Note: the PDK is modified. The flow below ran on IHP SG13G2 with a modified .lib file, in which the cells' delays, pin capacitances and power were randomly rescaled. The results are therefore not those of the original IHP SG13G2. The other PDK files (.lef, .gds, wire RC) are unchanged.

$ cat src/rtl/clk_monitor.sv
// clk_monitor: measures the period and high time of an asynchronous clock
// in clk cycles, checks both against expected values within a tolerance,
// and reports lock, stop and error status.
`timescale 1ns/1ps
module clk_monitor #(
  parameter int CNT_W       = 16,
  parameter int SYNC_STAGES = 2,
  parameter int EXP_PERIOD  = 10,
  parameter int EXP_HIGH    = 5,
  parameter int TOL         = 1,
  parameter int LOCK_CNT    = 4,
  parameter int TIMEOUT     = 1024
) (
  input  logic             clk,
  input  logic             rst_n,
  input  logic             enable,
  input  logic             mon_clk,
  output logic [CNT_W-1:0] period_cnt,
  output logic [CNT_W-1:0] high_cnt,
  output logic             meas_valid,
  output logic             freq_ok,
  output logic             duty_ok,
  output logic             locked,
  output logic             stopped,
  output logic [7:0]       err_cnt
);

  typedef enum logic [1:0] {
    IDLE    = 2'd0,
    ARM     = 2'd1,
    MEASURE = 2'd2
  } state_t;

  localparam int GOOD_W = $clog2(LOCK_CNT + 1);

  localparam logic [CNT_W-1:0]  EXP_P_C   = CNT_W'(EXP_PERIOD);
  localparam logic [CNT_W-1:0]  EXP_H_C   = CNT_W'(EXP_HIGH);
  localparam logic [CNT_W-1:0]  TOL_C     = CNT_W'(TOL);
  localparam logic [CNT_W-1:0]  TIMEOUT_C = CNT_W'(TIMEOUT);
  localparam logic [CNT_W-1:0]  CNT_ONE_C = CNT_W'(1);
  localparam logic [CNT_W-1:0]  CNT_MAX_C = {CNT_W{1'b1}};
  localparam logic [GOOD_W-1:0] LOCK_C    = GOOD_W'(LOCK_CNT);
  localparam logic [GOOD_W-1:0] GOOD_ONE_C = GOOD_W'(1);

  // Absolute difference taken in the larger-minus-smaller order so an
  // undershoot never wraps to a huge unsigned value.
  function automatic logic in_tol(input logic [CNT_W-1:0] meas,
                                  input logic [CNT_W-1:0] expv);
    logic [CNT_W-1:0] diff;
    if (meas >= expv) begin
      diff = meas - expv;
    end else begin
      diff = expv - meas;
    end
    return (diff <= TOL_C);
  endfunction

  function automatic logic [CNT_W-1:0] sat_inc(input logic [CNT_W-1:0] v);
    if (v == CNT_MAX_C) begin
      return v;
    end else begin
      return v + CNT_ONE_C;
    end
  endfunction

  state_t                   state_r;
  logic [SYNC_STAGES-1:0]   sync_r;
  logic                     s_s;
  logic                     s_prev_r;
  logic [CNT_W-1:0]         run_cnt_r;
  logic [CNT_W-1:0]         hi_cnt_r;
  logic [GOOD_W-1:0]        good_cnt_r;

  logic                     rise_s;
  logic                     tmo_s;
  logic                     f_ok_s;
  logic                     d_ok_s;
  logic [CNT_W-1:0]         run_inc_s;
  logic [CNT_W-1:0]         hi_inc_s;
  logic [GOOD_W-1:0]        good_nxt_s;
  logic [7:0]               err_inc_s;

  assign s_s = sync_r[SYNC_STAGES-1];

  // Synchronize mon_clk into the clk domain and keep one cycle of history.
  always_ff @(posedge clk or negedge rst_n) begin
    if (!rst_n) begin
      sync_r   <= '0;
      s_prev_r <= 1'b0;
    end else begin
      sync_r   <= {sync_r[SYNC_STAGES-2:0], mon_clk};
      s_prev_r <= s_s;
    end
  end

  // Edge detect, timeout detect, tolerance checks and saturating increments.
  always_comb begin
    rise_s     = s_s & ~s_prev_r;
    tmo_s      = (run_cnt_r == TIMEOUT_C);
    f_ok_s     = in_tol(run_cnt_r, EXP_P_C);
    d_ok_s     = in_tol(hi_cnt_r, EXP_H_C);
    run_inc_s  = sat_inc(run_cnt_r);
    hi_inc_s   = s_s ? sat_inc(hi_cnt_r) : hi_cnt_r;
    good_nxt_s = (good_cnt_r == LOCK_C) ? LOCK_C : (good_cnt_r + GOOD_ONE_C);
    err_inc_s  = (err_cnt == 8'hFF) ? err_cnt : (err_cnt + 8'd1);
  end

  // Monitor FSM: counters, measurement capture and all registered status.
  always_ff @(posedge clk or negedge rst_n) begin
    if (!rst_n) begin
      state_r    <= IDLE;
      run_cnt_r  <= '0;
      hi_cnt_r   <= '0;
      good_cnt_r <= '0;
      period_cnt <= '0;
      high_cnt   <= '0;
      meas_valid <= 1'b0;
      freq_ok    <= 1'b0;
      duty_ok    <= 1'b0;
      locked     <= 1'b0;
      stopped    <= 1'b0;
      err_cnt    <= 8'd0;
    end else begin
      meas_valid <= 1'b0;
      if (!enable) begin
        // Disabling discards any measurement in progress; results and
        // err_cnt keep their last values for software to read.
        state_r    <= IDLE;
        good_cnt_r <= '0;
        freq_ok    <= 1'b0;
        duty_ok    <= 1'b0;
        locked     <= 1'b0;
        stopped    <= 1'b0;
      end else begin
        case (state_r)
          IDLE: begin
            state_r   <= ARM;
            err_cnt   <= 8'd0;
            run_cnt_r <= CNT_ONE_C;
            hi_cnt_r  <= '0;
          end
          ARM: begin
            if (rise_s) begin
              run_cnt_r <= CNT_ONE_C;
              hi_cnt_r  <= CNT_ONE_C;
              state_r   <= MEASURE;
            end else if (tmo_s) begin
              // Restart the count so a dead clock is re-reported every TIMEOUT.
              stopped    <= 1'b1;
              locked     <= 1'b0;
              freq_ok    <= 1'b0;
              good_cnt_r <= '0;
              err_cnt    <= err_inc_s;
              run_cnt_r  <= CNT_ONE_C;
            end else begin
              run_cnt_r <= run_inc_s;
            end
          end
          MEASURE: begin
            if (rise_s) begin
              period_cnt <= run_cnt_r;
              high_cnt   <= hi_cnt_r;
              meas_valid <= 1'b1;
              freq_ok    <= f_ok_s;
              duty_ok    <= d_ok_s;
              stopped    <= 1'b0;
              run_cnt_r  <= CNT_ONE_C;
              hi_cnt_r   <= CNT_ONE_C;
              if (f_ok_s && d_ok_s) begin
                good_cnt_r <= good_nxt_s;
                locked     <= (good_nxt_s == LOCK_C);
              end else begin
                good_cnt_r <= '0;
                locked     <= 1'b0;
                err_cnt    <= err_inc_s;
              end
            end else if (tmo_s) begin
              stopped    <= 1'b1;
              locked     <= 1'b0;
              freq_ok    <= 1'b0;
              good_cnt_r <= '0;
              err_cnt    <= err_inc_s;
              run_cnt_r  <= CNT_ONE_C;
              state_r    <= ARM;
            end else begin
              run_cnt_r <= run_inc_s;
              hi_cnt_r  <= hi_inc_s;
            end
          end
          default: begin
            state_r <= IDLE;
          end
        endcase
      end
    end
  end

endmodule

$ cat config.mk
export PLATFORM = ihp-sg13g2
export DESIGN_NAME = clk_monitor
export DESIGN_NICKNAME = d
export VERILOG_FILES = /design/src/rtl/clk_monitor.sv
export SDC_FILE = /design/constraint.sdc
export NUM_CORES = 1
export LEC_CHECK = 0
export BUFFER_PORTS_ARGS = -buffer_cell sg13g2_buf_4
export CAP_MARGIN = 0
export CORE_UTILIZATION = 44
export DETAILED_ROUTE_END_ITERATION = 10
export LIB_FILES = /design/modified/sg13g2_stdcell_typ_1p20V_25C.lib
export MAX_ROUTING_LAYER = Metal4
export PLACE_DENSITY = 0.67
export SYNTH_ARGS = -nofsm -noshare
export SYNTH_HDL_FRONTEND = slang
export SYNTH_SLANG_ARGS = --single-unit
$ cat constraint.sdc
create_clock -name clk -period 2.2 [get_ports clk]
set_input_delay 0.11 -clock clk [delete_from_list [all_inputs] [get_ports clk]]
set_output_delay 0.11 -clock clk [all_outputs]
set_load 0.005 [all_outputs]
$ cat ihp-sg13g2_excerpts/config.mk
# From ihp-sg13g2/config.mk (excerpt)
# A value set with ?= is a default, which the design's own settings replace.
export DONT_USE_CELLS += \
sg13g2_lgcp_1 \
sg13g2_sighold \
sg13g2_slgcp_1 \
sg13g2_dfrbp_2
export MIN_ROUTING_LAYER    ?= Metal2
export MAX_ROUTING_LAYER    ?= Metal5
$ cat ihp-sg13g2_excerpts/tech.lef
# From ihp-sg13g2/lef/sg13g2_tech.lef (excerpt)
LAYER Metal1
  TYPE ROUTING ;
  DIRECTION HORIZONTAL ;
  PITCH 0.42 ;
  WIDTH 0.16 ;
END Metal1
LAYER Metal2
  TYPE ROUTING ;
  DIRECTION VERTICAL ;
  PITCH 0.48 ;
  WIDTH 0.20 ;
END Metal2
LAYER Metal3
  TYPE ROUTING ;
  DIRECTION HORIZONTAL ;
  PITCH 0.42 ;
  WIDTH 0.20 ;
END Metal3
LAYER Metal4
  TYPE ROUTING ;
  DIRECTION VERTICAL ;
  PITCH 0.48 ;
  WIDTH 0.20 ;
END Metal4
LAYER Metal5
  TYPE ROUTING ;
  DIRECTION HORIZONTAL ;
  PITCH 0.42 ;
  WIDTH 0.20 ;
END Metal5
# From ihp-sg13g2/lef/sg13g2_stdcell.lef (excerpt)
SITE CoreSite
  CLASS CORE ;
  SIZE 0.48 BY 3.78 ;
END CoreSite
$ cat ihp-sg13g2_excerpts/setRC.tcl
# From ihp-sg13g2/setRC.tcl (excerpt)
# Resistance in kohm and capacitance in pF, per um of wire. Final timing uses extracted values instead.
set_layer_rc -layer Metal2 -resistance 2.53519E-03 -capacitance 1.69121E-04
set_layer_rc -layer Metal3 -resistance 1.54329E-03 -capacitance 1.82832E-04
set_layer_rc -layer Metal4 -resistance 6.31424E-04 -capacitance 1.66454E-04
set_layer_rc -layer Metal5 -resistance 6.84051E-04 -capacitance 8.57431E-05
set_wire_rc -signal -resistance 2.07259E-03 -capacitance 1.73072E-04
set_wire_rc -clock -resistance 2.48603E-03 -capacitance 1.44812E-04
$ cat ihp-sg13g2_excerpts/modified/cells.lib
/* modified .lib: these are not the original PDK's values */
/* Excerpt of the modified library that the flow read. It holds, for a selection of cell families,
   the type with the most total area after synthesis (run 1). Some cells of the worst setup path
   after synthesis (run 1) are included. Delay tables are given for some arcs of that path, cut to
   the rows and columns near its slews and loads. Where several tables fit an arc's edges, the
   slowest sets its delay; tables that set no delay on this path are left out. Further tables are
   examples, with their first few index points only. Other cells, attributes and tables are omitted.
   */
/* /design/modified/sg13g2_stdcell_typ_1p20V_25C.lib (modified) */
library (sg13g2_stdcell_typ_1p20V_25C) {
  delay_model : table_lookup;
  capacitive_load_unit (1,pf);
  leakage_power_unit : "1pW";
  time_unit : "1ns";
  voltage_unit : "1V";
  nom_voltage : 1.2;
  power_lut_template (POWER_7x7ds1) {
    variable_1 : input_transition_time;
    variable_2 : total_output_net_capacitance;
  }
  lu_table_template (TIMING_DELAY_7x7ds1) {
    variable_1 : input_net_transition;
    variable_2 : total_output_net_capacitance;
  }
  power_lut_template (passive_POWER_7x1ds1) {
    variable_1 : input_transition_time;
  }
  cell (sg13g2_a21oi_1) {
    area : 9.072;
    cell_leakage_power : 73.2653;
    pin (Y) {
      direction : "output";
      function : "!((A1*A2)+B1)";
      timing () {
        related_pin : "A1";
        timing_sense : negative_unate;
        timing_type : combinational;
        cell_rise (TIMING_DELAY_7x7ds1) {
          index_1 ("0.0186, 0.0966, 0.174");
          index_2 ("0.001, 0.0234, 0.039");
          values ( \
            "0.0440956, 0.167981, 0.252612", \
            "0.0682889, 0.198492, 0.283522", \
            "0.0815324, 0.224145, 0.310256" \
          );
        }
      }
    }
    pin (A1) {
      direction : "input";
      capacitance : 0.0029235;
    }
    pin (A2) {
      direction : "input";
      capacitance : 0.00295801;
    }
    pin (B1) {
      direction : "input";
      capacitance : 0.00279194;
    }
  }
  cell (sg13g2_and2_1) {
    area : 9.072;
    cell_leakage_power : 89.4465;
    pin (X) {
      direction : "output";
      function : "(A*B)";
      timing () {
        related_pin : "A";
        timing_sense : positive_unate;
        timing_type : combinational;
        cell_fall (TIMING_DELAY_7x7ds1) {
          index_1 ("0.0186, 0.0966");
          index_2 ("0.001, 0.0234");
          values ( \
            "0.0772413, 0.153848", \
            "0.123214, 0.201731" \
          );
        }
      }
    }
    pin (A) {
      direction : "input";
      capacitance : 0.00195777;
    }
    pin (B) {
      direction : "input";
      capacitance : 0.00195281;
    }
  }
  cell (sg13g2_buf_1) {
    area : 7.2576;
    cell_leakage_power : 67.2934;
    pin (X) {
      direction : "output";
      function : "A";
    }
    pin (A) {
      direction : "input";
      capacitance : 0.00203705;
    }
  }
  cell (sg13g2_buf_16) {
    area : 45.36;
    pin (X) {
      direction : "output";
      function : "A";
      timing () {
        related_pin : "A";
        timing_sense : positive_unate;
        timing_type : combinational;
        cell_fall (TIMING_DELAY_7x7ds1) {
          index_1 ("0.0186, 0.0966, 0.174");
          index_2 ("0.001, 0.3744");
          values ( \
            "0.0700664, 0.143812", \
            "0.111174, 0.186356", \
            "0.138468, 0.215916" \
          );
        }
      }
    }
    pin (A) {
      direction : "input";
      capacitance : 0.0153449;
    }
  }
  cell (sg13g2_dfrbpq_1) {
    area : 48.9888;
    cell_leakage_power : 265.468;
    pin (Q) {
      direction : "output";
      function : "IQ";
      timing () {
        related_pin : "CLK";
        timing_sense : non_unate;
        timing_type : rising_edge;
        cell_rise (TIMING_DELAY_7x7ds1) {
          index_1 ("0.0186, 0.0966");
          index_2 ("0.001, 0.0234");
          values ( \
            "0.151623, 0.214909", \
            "0.188067, 0.251911" \
          );
        }
      }
    }
    pin (CLK) {
      direction : "input";
      capacitance : 0.00235423;
      internal_power () {
        rise_power (passive_POWER_7x1ds1) {
          index_1 ("0.0186, 0.0966, 0.174");
          values ( \
            "0.0123724, 0.0119398, 0.0119693" \
          );
        }
      }
    }
    pin (D) {
      direction : "input";
      capacitance : 0.00120668;
    }
    pin (RESET_B) {
      direction : "input";
      capacitance : 0.00432366;
    }
    ff (IQ,IQN) {
      clear : "RESET_B'";
      clocked_on : "CLK";
      next_state : "D";
    }
  }
  cell (sg13g2_inv_1) {
    area : 5.4432;
    cell_leakage_power : 38.432;
    pin (Y) {
      direction : "output";
      function : "!(A)";
      timing () {
        related_pin : "A";
        timing_sense : negative_unate;
        timing_type : combinational;
        cell_rise (TIMING_DELAY_7x7ds1) {
          index_1 ("0.0186, 0.0966, 0.174");
          index_2 ("0.001, 0.0234, 0.039");
          values ( \
            "0.0224155, 0.0925376, 0.139669", \
            "0.0434184, 0.138843, 0.187853", \
            "0.0539106, 0.175523, 0.230248" \
          );
        }
      }
    }
    pin (A) {
      direction : "input";
      capacitance : 0.00226529;
    }
  }
  cell (sg13g2_mux2_1) {
    area : 18.144;
    cell_leakage_power : 214.315;
    pin (X) {
      direction : "output";
      function : "(!S*A0)+(S*A1)";
      timing () {
        related_pin : "S";
        timing_sense : negative_unate;
        timing_type : combinational;
        when : "(A0 * !A1)";
        cell_fall (TIMING_DELAY_7x7ds1) {
          index_1 ("0.0186, 0.0966, 0.174");
          index_2 ("0.001, 0.0234");
          values ( \
            "0.191278, 0.282464", \
            "0.237349, 0.328436", \
            "0.266707, 0.357631" \
          );
        }
      }
      internal_power () {
        related_pin : "S";
        rise_power (POWER_7x7ds1) {
          index_1 ("0.0186, 0.0966, 0.174");
          index_2 ("0.001, 0.0234, 0.039");
          values ( \
            "0.0126167, 0.0131457, 0.013184", \
            "0.0124897, 0.012992, 0.0130731", \
            "0.0124464, 0.0128502, 0.0129358" \
          );
        }
      }
    }
    pin (A0) {
      direction : "input";
      capacitance : 0.00244688;
    }
    pin (A1) {
      direction : "input";
      capacitance : 0.00253846;
    }
    pin (S) {
      direction : "input";
      capacitance : 0.00444427;
    }
  }
  cell (sg13g2_nand2_1) {
    area : 7.2576;
    cell_leakage_power : 44.6851;
    pin (Y) {
      direction : "output";
      function : "!(A*B)";
    }
    pin (A) {
      direction : "input";
      capacitance : 0.00222217;
    }
    pin (B) {
      direction : "input";
      capacitance : 0.00229315;
    }
  }
  cell (sg13g2_nand3_1) {
    area : 9.072;
    pin (Y) {
      direction : "output";
      function : "!(A*B*C)";
      timing () {
        related_pin : "C";
        timing_sense : negative_unate;
        timing_type : combinational;
        cell_rise (TIMING_DELAY_7x7ds1) {
          index_1 ("0.0186, 0.0966");
          index_2 ("0.001, 0.0234, 0.039");
          values ( \
            "0.0477076, 0.145759, 0.21195", \
            "0.0938655, 0.21218, 0.279748" \
          );
        }
      }
    }
    pin (A) {
      direction : "input";
      capacitance : 0.00221742;
    }
    pin (B) {
      direction : "input";
      capacitance : 0.00231731;
    }
    pin (C) {
      direction : "input";
      capacitance : 0.00229396;
    }
  }
  cell (sg13g2_nand4_1) {
    area : 10.8864;
    pin (Y) {
      direction : "output";
      function : "!(A*B*C*D)";
      timing () {
        related_pin : "D";
        timing_sense : negative_unate;
        timing_type : combinational;
        cell_fall (TIMING_DELAY_7x7ds1) {
          index_1 ("0.0186, 0.0966");
          index_2 ("0.001, 0.0234");
          values ( \
            "0.126094, 0.396553", \
            "0.165367, 0.440777" \
          );
        }
      }
    }
    pin (A) {
      direction : "input";
      capacitance : 0.00221069;
    }
    pin (B) {
      direction : "input";
      capacitance : 0.00231796;
    }
    pin (C) {
      direction : "input";
      capacitance : 0.00233238;
    }
    pin (D) {
      direction : "input";
      capacitance : 0.00230949;
    }
  }
  cell (sg13g2_nor2_1) {
    area : 7.2576;
    cell_leakage_power : 50.5833;
    pin (Y) {
      direction : "output";
      function : "!(A+B)";
    }
    pin (A) {
      direction : "input";
      capacitance : 0.00279743;
    }
    pin (B) {
      direction : "input";
      capacitance : 0.00268554;
    }
  }
  cell (sg13g2_nor4_2) {
    area : 21.7728;
    pin (Y) {
      direction : "output";
      function : "!(A+B+C+D)";
      timing () {
        related_pin : "A";
        timing_sense : negative_unate;
        timing_type : combinational;
        cell_rise (TIMING_DELAY_7x7ds1) {
          index_1 ("0.0186, 0.0966, 0.174");
          index_2 ("0.001, 0.0468, 0.078");
          values ( \
            "0.112316, 0.389975, 0.576199", \
            "0.138027, 0.416241, 0.603134", \
            "0.154847, 0.435971, 0.623075" \
          );
        }
      }
    }
    pin (A) {
      direction : "input";
      capacitance : 0.00529817;
    }
    pin (B) {
      direction : "input";
      capacitance : 0.00525979;
    }
    pin (C) {
      direction : "input";
      capacitance : 0.0052183;
    }
    pin (D) {
      direction : "input";
      capacitance : 0.00509125;
    }
  }
  cell (sg13g2_o21ai_1) {
    area : 9.072;
    cell_leakage_power : 60.7872;
    pin (Y) {
      direction : "output";
      function : "!((A1+A2)*B1)";
      timing () {
        related_pin : "A1";
        timing_sense : negative_unate;
        timing_type : combinational;
        cell_rise (TIMING_DELAY_7x7ds1) {
          index_1 ("0.0186, 0.0966");
          index_2 ("0.001, 0.0234, 0.039");
          values ( \
            "0.0594889, 0.199028, 0.294576", \
            "0.08486, 0.227868, 0.323668" \
          );
        }
      }
      internal_power () {
        related_pin : "B1";
        rise_power (POWER_7x7ds1) {
          index_1 ("0.0186, 0.0966");
          index_2 ("0.001, 0.0234, 0.039");
          values ( \
            "0.00220946, 0.00287948, 0.00286953", \
            "0.00200937, 0.00257155, 0.00262239" \
          );
        }
      }
    }
    pin (A1) {
      direction : "input";
      capacitance : 0.00380985;
    }
    pin (A2) {
      direction : "input";
      capacitance : 0.00377488;
    }
    pin (B1) {
      direction : "input";
      capacitance : 0.00362688;
    }
  }
  cell (sg13g2_or2_1) {
    area : 9.072;
    cell_leakage_power : 91.916;
    pin (X) {
      direction : "output";
      function : "(A+B)";
      timing () {
        related_pin : "A";
        timing_sense : positive_unate;
        timing_type : combinational;
        cell_rise (TIMING_DELAY_7x7ds1) {
          index_1 ("0.0186, 0.0966, 0.174");
          index_2 ("0.001, 0.0234, 0.039");
          values ( \
            "0.0879321, 0.190852, 0.258607", \
            "0.145907, 0.249644, 0.317482", \
            "0.183295, 0.288388, 0.356162" \
          );
        }
      }
    }
    pin (A) {
      direction : "input";
      capacitance : 0.002765;
    }
    pin (B) {
      direction : "input";
      capacitance : 0.00257277;
    }
  }
  cell (sg13g2_xnor2_1) {
    area : 14.5152;
    cell_leakage_power : 140.232;
    pin (Y) {
      direction : "output";
      function : "!(A^B)";
      timing () {
        related_pin : "A";
        timing_sense : non_unate;
        timing_type : combinational;
        cell_rise (TIMING_DELAY_7x7ds1) {
          index_1 ("0.0186, 0.0966, 0.174");
          index_2 ("0.001, 0.0234");
          values ( \
            "0.0794183, 0.272166", \
            "0.119629, 0.319131", \
            "0.144609, 0.359696" \
          );
        }
      }
    }
    pin (A) {
      direction : "input";
      capacitance : 0.00539692;
    }
    pin (B) {
      direction : "input";
      capacitance : 0.00488478;
    }
  }
}
The following results are with the modified .lib, not the original.
### The excerpt's cells in the synthesized netlist (run 1)

Cells by type:

| cell | number | area (um^2) |
|---|---|---|
| dfrbpq_1 | 85 | 4164.0 |
| mux2_1 | 32 | 580.6 |
| o21ai_1 | 59 | 535.2 |
| nor2_1 | 35 | 254.0 |
| nand2_1 | 34 | 246.8 |
| a21oi_1 | 27 | 244.9 |
| nand3_1 | 24 | 217.7 |
| nand4_1 | 16 | 174.2 |
| inv_1 | 26 | 141.5 |
| buf_1 | 19 | 137.9 |
| and2_1 | 13 | 117.9 |
| buf_16 | 2 | 90.7 |
| or2_1 | 6 | 54.4 |
| nor4_2 | 2 | 43.5 |
| xnor2_1 | 2 | 29.0 |
| types not in the excerpt (18) | 89 | 1041.3 |
| total | 471 | 8073.9 |

### Cell delays on the worst setup path before layout (run 1)

Ideal clock, no wire load.

| launch | value |
|---|---|
| kind | register -> register |
| clock arrival at the launching flip-flop | 0.0000 ns |

Arc by arc:

| cell | pins | edge in and out | input transition (ns) | fanout | output load (pF) | arc delay (ns) |
|---|---|---|---|---|---|---|
| dfrbpq_1 | CLK->Q | rise->rise | 0.0000 | 1 | 0.0156 | 0.1841 |
| buf_16 | A->X | rise->rise | 0.0710 | 8 | 0.0196 | 0.0943 |
| nand4_1 | D->Y | rise->fall | 0.0238 | 1 | 0.0032 | 0.1552 |
| buf_4 | A->X | fall->fall | 0.1200 | 5 | 0.0165 | 0.1314 |
| nor4_2 | A->Y | fall->rise | 0.0347 | 4 | 0.0098 | 0.1710 |
| nand3_1 | C->Y | rise->fall | 0.1529 | 1 | 0.0032 | 0.1667 |
| buf_4 | A->X | fall->fall | 0.0936 | 5 | 0.0104 | 0.1166 |
| and2_1 | A->X | fall->fall | 0.0286 | 1 | 0.0076 | 0.1057 |
| buf_8 | A->X | fall->fall | 0.0494 | 7 | 0.0284 | 0.0971 |
| buf_16 | A->X | fall->fall | 0.0302 | 10 | 0.0242 | 0.0807 |
| nand3_1 | C->Y | fall->rise | 0.0232 | 1 | 0.0045 | 0.0659 |
| mux2_1 | S->X | rise->fall | 0.0621 | 1 | 0.0012 | 0.2178 |

| at the end point | value |
|---|---|
| data arrival time | 1.5866 ns |
| required time | 2.0781 ns |
| setup slack | 0.4915 ns |

The following results are with the modified .lib, not the original.
==> results of run 1 <==
## worst min-delay path by stage
stage | startpoint | endpoint | slack (ns)
floorplan | mon_clk | sync_r[0] | 0.14
global placement | sync_r[0] | sync_r[1] | 0.19
detailed placement | sync_r[0] | sync_r[1] | 0.19
CTS | sync_r[0] | sync_r[1] | 0.20
global route | sync_r[0] | sync_r[1] | 0.20
finish | sync_r[0] | sync_r[1] | 0.20
## flip-flops by register name, summed over array words and instances, names as in the netlist, 2 cells and up
signal and cells:
err_cnt 8, good_cnt_r 3, hi_cnt_r 16, high_cnt 16
period_cnt 16, run_cnt_r 16, state_r 2, sync_r 2
## metal layers
metal | wire length (microns) | vias to the layer above
Metal3 | 6714 | 65
Metal1 | - | 1842
Metal2 | 7311 | 1613
Metal5 | 0 | -
Metal4 | 382 | 0
## placed cells by master, fill, tap and decap left out, types with 5 or more instances in the layout
master / instances
dfrbpq_1: 85
o21ai_1: 59
buf_4: 49
buf_1: 39
nor2_1: 35
nand2_1: 34
mux2_1: 32
a21oi_1: 27
inv_1: 26
nand3_1: 24
nand4_1: 16
buf_8: 16
buf_2: 14
and2_1: 13
nor2b_1: 11
nor3_1: 10
nand2b_1: 8
nor4_1: 8
or2_1: 6
a21o_1: 6
and3_1: 6
and4_1: 5
## power by group through the flow
stage          registers (mW)  clock network, mW  logic [mW]
2_1_floorplan            2.44                  0       0.179
3_3_place_gp             2.45                  0       0.212
3_5_place_dp             2.45                  0       0.216
4_1_cts                  2.42               1.30       0.221
5_1_grt                  2.42               1.36       0.248
6_report                 2.42               1.27       0.220
## critical path, stage by stage (launching register included)
cell and delay [ns]:
dfrbpq_1 0.24, nand4_1 0.30, nor4_2 0.25, nand3_1 0.31, and2_1 0.26, buf_1 0.16, nand4_1 0.12, mux2_1 0.24
## metrics by stage
step	power (mW)	instance area (sq um)	hold slack (ns)	instances
finish	3.913	9103	0.2016	549
global route	4.030	9103	0.2034	549
CTS	3.938	9103	0.1989	549
detailed placement	2.666	8562	0.1944	518
global placement	2.659	8562	0.1946	518
floorplan	2.616	8074	0.1413	471
## logic make-up after synthesis
logic type | count (synthesis) | synth area share, %
simple gates | 183 | 20.76
xor+xnor | 2 | 0.3596
mux | 33 | 7.438
buf+inv | 69 | 8.180
compound gates | 99 | 11.68
flops | 85 | 51.57
## what timing repair did
| item | in CTS | in global routing |
|---|---|---|
| gates resized for setup | 0 | 0 |
| endpoints found under the hold margin | 5 | 0 |
| hold buffers | 3 | 0 |
## area by class of cell
| type | count | area share [%] |
|---|---|---|
| timing repair buffer | 93 | 11.60 |
| inverter | 26 | 1.555 |
| sequential | 85 | 45.74 |
| clock buffer | 28 | 5.402 |
| multi-input combinational | 317 | 35.70 |
==> impl_metrics.csv, run 1 <==
group,metric,value,unit
route,antenna_left,0,
final_layout,fillerInstances,1032,
setup_path,rr_startpoint,"hi_cnt_r[0]",
placement,hpwl,10.90,mm
route,drt-total-wl,14.41,mm
cts,cts_sinks,85,
synthesis,yosysTopAreaCellShare,51.57,%
setup_path,reg2reg_depth,7,
cts,cts-htree-levels,4,
floorplanning,die_h,170.5,microns
final_layout,multi_input_area,3250,sq um
setup_path,worst-setup-path-type,"reg -> reg",
cts,root_buffer,"buf_4",
synthesis,ys_ff_latch,85,
power,p_clk_share,32.5,%
setup_path,cp-end-kind,"flop",
global_route,grt_pass1_vias,3679,
cts,cts_setup_buffers,0,
global_route,grt_overflow,0,
global_route,antenna_found_initial,0,
sta,drv_slew,0,
status,outcome,"finished, violations left",
synthesis,syn_nets,475,
cts,clockBufferDepth,2,
run,cap_violations,0,
sta,totalNegativeSetupSlack,0,ns
sta,rsz0062_at_grt,"false",
floorplanning,design.die.area,29060,sq um
power,p_sw_share,13.16,%
global_route,grt_max_degree,17,
synthesis,yosysUniqueCellTypes,33,
final_layout,area_delta_synth_final,12.74,%
final_layout,diodes,0,
power,pwr-share-comb,5.6,%
placement,gp_congestion,0.6170,
synthesis,synth.area.top_cells,"dfrbpq_1 52%, mux2_1 7.2%, o21ai_1 6.6%, nor2_1 3.1%, nand2_1 3.1%",
synthesis,ys_seq_area_share,51.57,%
setup_path,r2r_slack,0.21,ns
final_layout,drive_above_1_share,15.48,%
sta,setup_viol,0,
sta,fmax,502.3,MHz
power,p_seq_share,61.9,%
sta,fin_ws,0.2090,ns
global_route,use_metal2,17.04,%
floorplanning,ios,49,
synthesis,synth_common_cells,"85 x dfrbpq_1, 59 x o21ai_1, 35 x nor2_1, 34 x nand2_1, 32 x mux2_1",
cts,cts.clk_slew.worst_paths,0.04,ns
floorplanning,initial_core_util,45.25,%
global_route,grt_first_pass_wirelength,23.18,mm
setup_path,cp_max_fo,8,
sta,finalCritPeriodShare,90.50,%
synthesis,postSynthCellCount,471,
sta,worst_pin_slew,0.3211,ns
power,p_leak,402.8,nW
setup_path,cp-start-kind,"flop",
cts,cts_buffers,17,
power,p_switching,0.5148,mW
route,via_count,3520,
placement,io_buffers,48,
final_layout,final_nets,544,
route,firstDrtPassIters,4,
synthesis,yosys_warnings,1,
status,violations,"fanout limit",
floorplanning,core_area,17840,sq um
floorplanning,rows,35,
cts,clk_latency,0.36,ns
route,avgViaCountPerCell,6.412,
synthesis,synth_top_flop_cell,"dfrbpq_1",
placement,dp_slack,0.2696,ns
synthesis,syn_avg_cell_area,17.14,sq um
sta,period_minus_slack,1.991,ns
setup_path,critical_path.startpoint,"hi_cnt_r[0]",
synthesis,synth_top_area_cell,"dfrbpq_1",
cts,cts_tree,"done",
synthesis,synth.most_common_cell,"dfrbpq_1",
setup_path,cp_data_required_time,2.45,ns
synthesis,synth_area,8074,sq um
sta,relSlewSlack,87.19,%
min_path,holdPathStages,0,
power,power-per-cell-area,429.9,nW/um^2
global_route,metal4_usage,0,%
global_route,grt.metal3_usage,11.37,%
final_layout,seqCellArea,4164,sq um
setup_path,cp.arrival,2.24,ns
route,wl_per_cell,26.24,microns
sta,fin_skew,0.007363,ns
floorplanning,dieWidth,170.5,microns
final_layout,post-route-util,51.01,%
route,first_iter_violations,202,
power,intPower,3.398,mW
setup_path,reg2reg_to,"hi_cnt_r[6]",
sta,drv_fanout,1,
sta,final_hold_viol_count,0,
min_path,hp-class,"reg -> reg",
floorplanning,n_tap_cell,0,
global_route,top_usage_layer,"Metal2",
power,ir_worst_vdd,8.727,mV
route,drc,0,
setup_path,endpoint,"hi_cnt_r[6]",
global_route,grtUsageTotal,9.641,%
Power figures use the tool's default switching activity.
==> inputs of run 2 (changes only) <==
- CTS_BUF_LIST: default -> sg13g2_buf_4
- HOLD_SLACK_MARGIN: default -> 0.12
The following results are with the modified .lib, not the original.
==> run 2 against run 1 <==
The run still ends with fanout limit unresolved; worst hold slack improved by 0.0019 ns; sequential share of layout area up 0.95 points; clock power fell by 42%; setup slack worse by 0.00091 ns; critical path type unchanged.
==> impl_metrics.csv, run 2 (synthesis gave the netlist of run 1 again) <==
group,metric,value,unit
status,outcome,"finished, violations left",
final_layout,seqCellArea,4164,sq um
sta,drv_fanout,1,
setup_path,critical_path.startpoint,"hi_cnt_r[0]",
setup_path,reg2reg_depth,7,
cts,clk_latency,0.32,ns
min_path,hp-class,"reg -> reg",
sta,totalNegativeSetupSlack,0,ns
sta,final_hold_viol_count,0,
route,route.metal3.wl,6.718,mm
floorplanning,n_tap_cell,0,
power,p_leak,407.7,nW
route,antenna_left,0,
final_layout,diodes,0,
route,wl_metal2,7.323,mm
cts,cts-htree-levels,4,
floorplanning,die_h,170.5,microns
route,avgViaCountPerCell,6.452,
cts,root_buffer,"buf_4",
status,violations,"fanout limit",
run,cap_violations,0,
cts,cts_resized,0,
global_route,grt_first_pass_wirelength,23.14,mm
cts,cts_buffers,17,
final_layout,final_nets,544,
setup_path,cp-end-kind,"flop",
cts,clockBufferDepth,2,
global_route,grt_pass1_vias,3696,
sta,worst_pin_slew,0.3476,ns
route,firstDrtPassIters,4,
sta,drv_slew,0,
route,wl_per_cell,26.32,microns
sta,fin_skew,0.007292,ns
global_route,grt_overflow,0,
setup_path,cp_data_required_time,2.41,ns
placement,gp_congestion,0.6170,
placement,io_buffers,48,
cts,cts_sinks,85,
setup_path,cp.arrival,2.20,ns
setup_path,worst-setup-path-type,"reg -> reg",
route,drc,0,
sta,fmax,502.0,MHz
final_layout,final_cell_mix,"85 x dfrbpq_1, 65 x buf_4, 59 x o21ai_1",
sta,relSlewSlack,86.14,%
final_layout,fillerInstances,1042,
sta,period_minus_slack,1.992,ns
route,drt-total-wl,14.45,mm
power,ir_worst_vdd,2.876,mV
route,highest_layer,"Metal4",
cts,cts_tree,"done",
floorplanning,initial_core_util,45.25,%
setup_path,cp-start-kind,"flop",
final_layout,fin_area,8918,sq um
power,power-per-cell-area,378.4,nW/um^2
floorplanning,ios,49,
floorplanning,core_area,17840,sq um
floorplanning,dieWidth,170.5,microns
route,wl_metal4,406,microns
final_layout,layout_commonest_cell,"dfrbpq_1",
final_layout,multi_input_area,3250,sq um
setup_path,cpMaxStageDelayCell,"nand3_1",
min_path,holdPathStages,0,
cts,cts.clk_slew.worst_paths,0.05,ns
sta,rsz0062_at_grt,"false",
global_route,grt_max_degree,17,
route,via_count,3542,
min_path,hp-start,"sync_r[0]",
sta,setup_viol,0,
global_route,antenna_found_initial,0,
cts,cts_setup_buffers,0,
setup_path,cp_num_cells,7,
setup_path,rr_startpoint,"hi_cnt_r[0]",
floorplanning,rows,35,
floorplanning,design.die.area,29060,sq um
setup_path,crit_path_frequent_cell,"nand4_1",
setup_path,worstPathCellList,"nand4_1, nor4_2, nand3_1, and2_1, buf_1, nand4_1, mux2_1",
route,first_iter_violations,205,
placement,hpwl,10.90,mm
global_route,grtUsageTotal,9.655,%
cts,hold_buffers,3,
final_layout,drive_above_1_share,13.48,%
setup_path,crit_path_max_incr_delay,0.31,ns
setup_path,cp_max_fo,8,
setup_path,worst-path-buf-inv,1,
setup_path,cp_top_family,"simple AND/OR/NAND/NOR gates",
placement,dpl_cell_area,8562,sq um
sta,finalCritPeriodShare,90.54,%
final_layout,area_delta_synth_final,10.45,%
==> run 2: cell type report <==
| cell class | instances | area share, % |
|---|---|---|
| Sequential cell | 85 | 46.69 |
| Multi-Input combinational cell | 317 | 36.44 |
| Timing Repair Buffer | 93 | 11.84 |
| Clock buffer | 17 | 2.767 |
| Inverter | 26 | 1.587 |
| Clock inverter | 11 | 0.6714 |
==> run 2: power by group <==
part	switching [mW]	internal (mW)	total (mW)
Combinational	0.121	0.0987	0.220
Clock	0.330	0.410	0.741
Sequential	0.0228	2.39	2.41
Total	0.474	2.90	3.37
==> run 2: worst paths after layout <==
path,to,slack [ns]
min in group asynchronous,high_cnt[13],0.41
max in group asynchronous,err_cnt[3],1.12
max,hi_cnt_r[6],0.21
max reg2reg,hi_cnt_r[6],0.21
min,sync_r[1],0.20
min reg2reg,sync_r[1],0.20
==> run 2: per-layer routing <==
| metal | up-vias | track usage, % |
|---|---|---|
| Metal1 | 1842 | - |
| Metal2 | 1623 | 16.95 |
| Metal3 | 77 | 11.46 |
| Metal4 | 0 | 0.01572 |
| Metal5 | - | - |
==> run 2: metrics by stage <==
| step | instances | power [mW] | hold slack [ns] | utilization (%) | setup WS, ns |
|---|---|---|---|---|---|
| 5_1_grt | 549 | 3.477 | 0.2142 | 49.97 | 0.01372 |
| 3_3_place_gp | 518 | 2.659 | 0.1946 | 47.98 | 0.3411 |
| 2_1_floorplan | 471 | 2.616 | 0.1413 | - | 0.4915 |
| 3_5_place_dp | 518 | 2.666 | 0.1944 | 47.98 | 0.2696 |
| 6_report | 549 | 3.375 | 0.2036 | 49.97 | 0.2081 |
| 4_1_cts | 549 | 3.394 | 0.2072 | 49.97 | 0.2278 |
==> inputs of run 3 (changes only) <==
- SETUP_SLACK_MARGIN: default -> 0.02
- clock period: 2.2 -> 2 ns (I/O delays scaled with it)
The following results are with the modified .lib, not the original.
==> run 3 against run 2 <==
The flow still finishes with violations (fanout limit); final area increased by 0.75%; clock power increased by 9.4%; critical path depth increased by 1; utilization increased by 0.38 points; die area unchanged; maximum frequency increased by 7.2%; first-iteration DRC count decreased by 11%; clock skew increased by 0.0095 ns; combinational power increased by 18%; clock-buffer cell count unchanged; global-route usage increased by 0.30 points; sequential share of layout area decreased by 0.35 points.
==> impl_metrics.csv, run 3 (synthesis gave the netlist of run 1 again) <==
group,metric,value,unit
global_route,grt_first_pass_wirelength,24.06,mm
global_route,grt_max_degree,17,
sta,setup_viol,0,
cts,cts_buffers,17,
placement,dp.cells,521,
final_layout,multi_input_area,3251,sq um
final_layout,layout_commonest_cell,"dfrbpq_1",
setup_path,cpMaxStageDelayCell,"mux2_1",
sta,fmax,538.2,MHz
cts,clockBufferDepth,2,
placement,io_buffers,48,
run,cap_violations,0,
sta,period_minus_slack,1.858,ns
global_route,grt_pass1_vias,3818,
sta,fin_ws,0.1421,ns
floorplanning,n_tap_cell,0,
setup_path,cp_max_fo,7,
setup_path,crit_path_max_incr_delay,0.24,ns
setup_path,cp-end-kind,"flop",
route,drt-total-wl,14.87,mm
setup_path,cp-start-kind,"flop",
global_route,grt_overflow,0,
cts,cts_tree,"done",
final_layout,drive_above_1_share,14.18,%
placement,hpwl,11.38,mm
route,first_iter_violations,183,
min_path,hp-class,"reg -> reg",
route,avgViaCountPerCell,6.483,
cts,root_buffer,"buf_4",
route,wl_per_cell,26.70,microns
global_route,grtUsageTotal,9.951,%
final_layout,area_delta_synth_final,11.28,%
power,power-per-cell-area,414.4,nW/um^2
sta,relSlewSlack,86.90,%
cts,clk_latency,0.33,ns
floorplanning,dieWidth,170.5,microns
sta,fin_skew,0.01677,ns
cts,cts.clk_slew.worst_paths,0.06,ns
setup_path,crit_path_frequent_cell,"nand4_1",
setup_path,cp_top_family,"simple AND/OR/NAND/NOR gates",
setup_path,worstPathCellList,"nand4_1, buf_2, nor4_2, nand3_1, and2_2, buf_1, nand4_1, mux2_1",
final_layout,final_cell_mix,"85 x dfrbpq_1, 65 x buf_4, 59 x o21ai_1",
power,p_leak,408.4,nW
floorplanning,rows,35,
sta,worst_pin_slew,0.3286,ns
status,violations,"fanout limit",
floorplanning,initial_core_util,45.25,%
route,firstDrtPassIters,4,
final_layout,final_nets,552,
floorplanning,design.die.area,29060,sq um
global_route,use_metal2,17.06,%
final_layout,diodes,0,
placement,gp_congestion,0.6171,
cts,cts_sinks,85,
power,ir_worst_vdd,4.138,mV
final_layout,layoutNonFillerInstCount,557,
placement,dp_slack,0.06330,ns
route,antenna_left,0,
global_route,metal4_usage,0.1887,%
sta,drv_slew,0,
route,drc,0,
sta,final_hold_viol_count,0,
global_route,top_usage_layer,"Metal2",
floorplanning,core_area,17840,sq um
status,outcome,"finished, violations left",
setup_path,cp.arrival,2.06,ns
setup_path,worst-setup-path-type,"reg -> reg",
sta,drv_fanout,1,
floorplanning,ios,49,
setup_path,worst-path-buf-inv,2,
final_layout,seqCellArea,4164,sq um
cts,cts-htree-levels,4,
global_route,grt.metal3_usage,12.00,%
global_route,antenna_found_initial,0,
floorplanning,die_h,170.5,microns
sta,finalCritPeriodShare,92.90,%
route,via_count,3611,
final_layout,fillerInstances,1025,
setup_path,cp_data_required_time,2.21,ns
==> run 3: stage by stage <==
stage / setup TNS, ns / hold WS (ns) / cell area (sq um) / utilization, % / total power [mW]
2_1_floorplan: 0 / 0.1313 / 8074 / - / 2.878
3_3_place_gp: 0 / 0.1931 / 8588 / 48.12 / 2.932
3_5_place_dp: 0 / 0.1964 / 8588 / 48.12 / 2.939
4_1_cts: 0 / 0.1978 / 8943 / 50.12 / 3.741
5_1_grt: -0.02201 / 0.1975 / 8985 / 50.35 / 3.835
6_report: 0 / 0.1871 / 8985 / 50.35 / 3.723
==> run 3: worst paths after layout <==
path	startpoint	to	cells after the start	slack (ns)
min	sync_r[0]	sync_r[1]	0	0.19
max in group asynchronous	rst_n	high_cnt[5]	5	1.03
max reg2reg	hi_cnt_r[2]	hi_cnt_r[13]	8	0.14
min in group asynchronous	rst_n	period_cnt[14]	2	0.40
min reg2reg	sync_r[0]	sync_r[1]	0	0.19
max	hi_cnt_r[2]	hi_cnt_r[13]	8	0.14
==> run 3: cell type report <==
| class | count | area share (%) |
|---|---|---|
| repair buffers | 101 | 12.48 |
| clock buffers | 17 | 2.746 |
| inverters | 26 | 1.575 |
| flip-flops and latches | 85 | 46.34 |
| multi-input cells | 317 | 36.19 |
| clock inverters | 11 | 0.6664 |
==> run 3: per-layer routing <==
metal   vias up  wire length, microns  share of wire (%)
Metal2     1674                  7422                 50
Metal3       79                  6945                 47
Metal5        -                     0                  0
Metal4        0                   503                3.4
Metal1     1858                     -                  -
==> run 3: repair_timing <==
action                     CTS  global route
setup buffers                0             5
setup endpoints to repair    0            14
hold endpoints to repair     8             0
hold buffers                 3             0
gates resized for setup      0             1
==> run 3: power breakdown <==
group | internal [mW] | switching [mW]
Combinational | 0.115 | 0.143
Clock | 0.451 | 0.360
Sequential | 2.63 | 0.0222
Total | 3.20 | 0.525
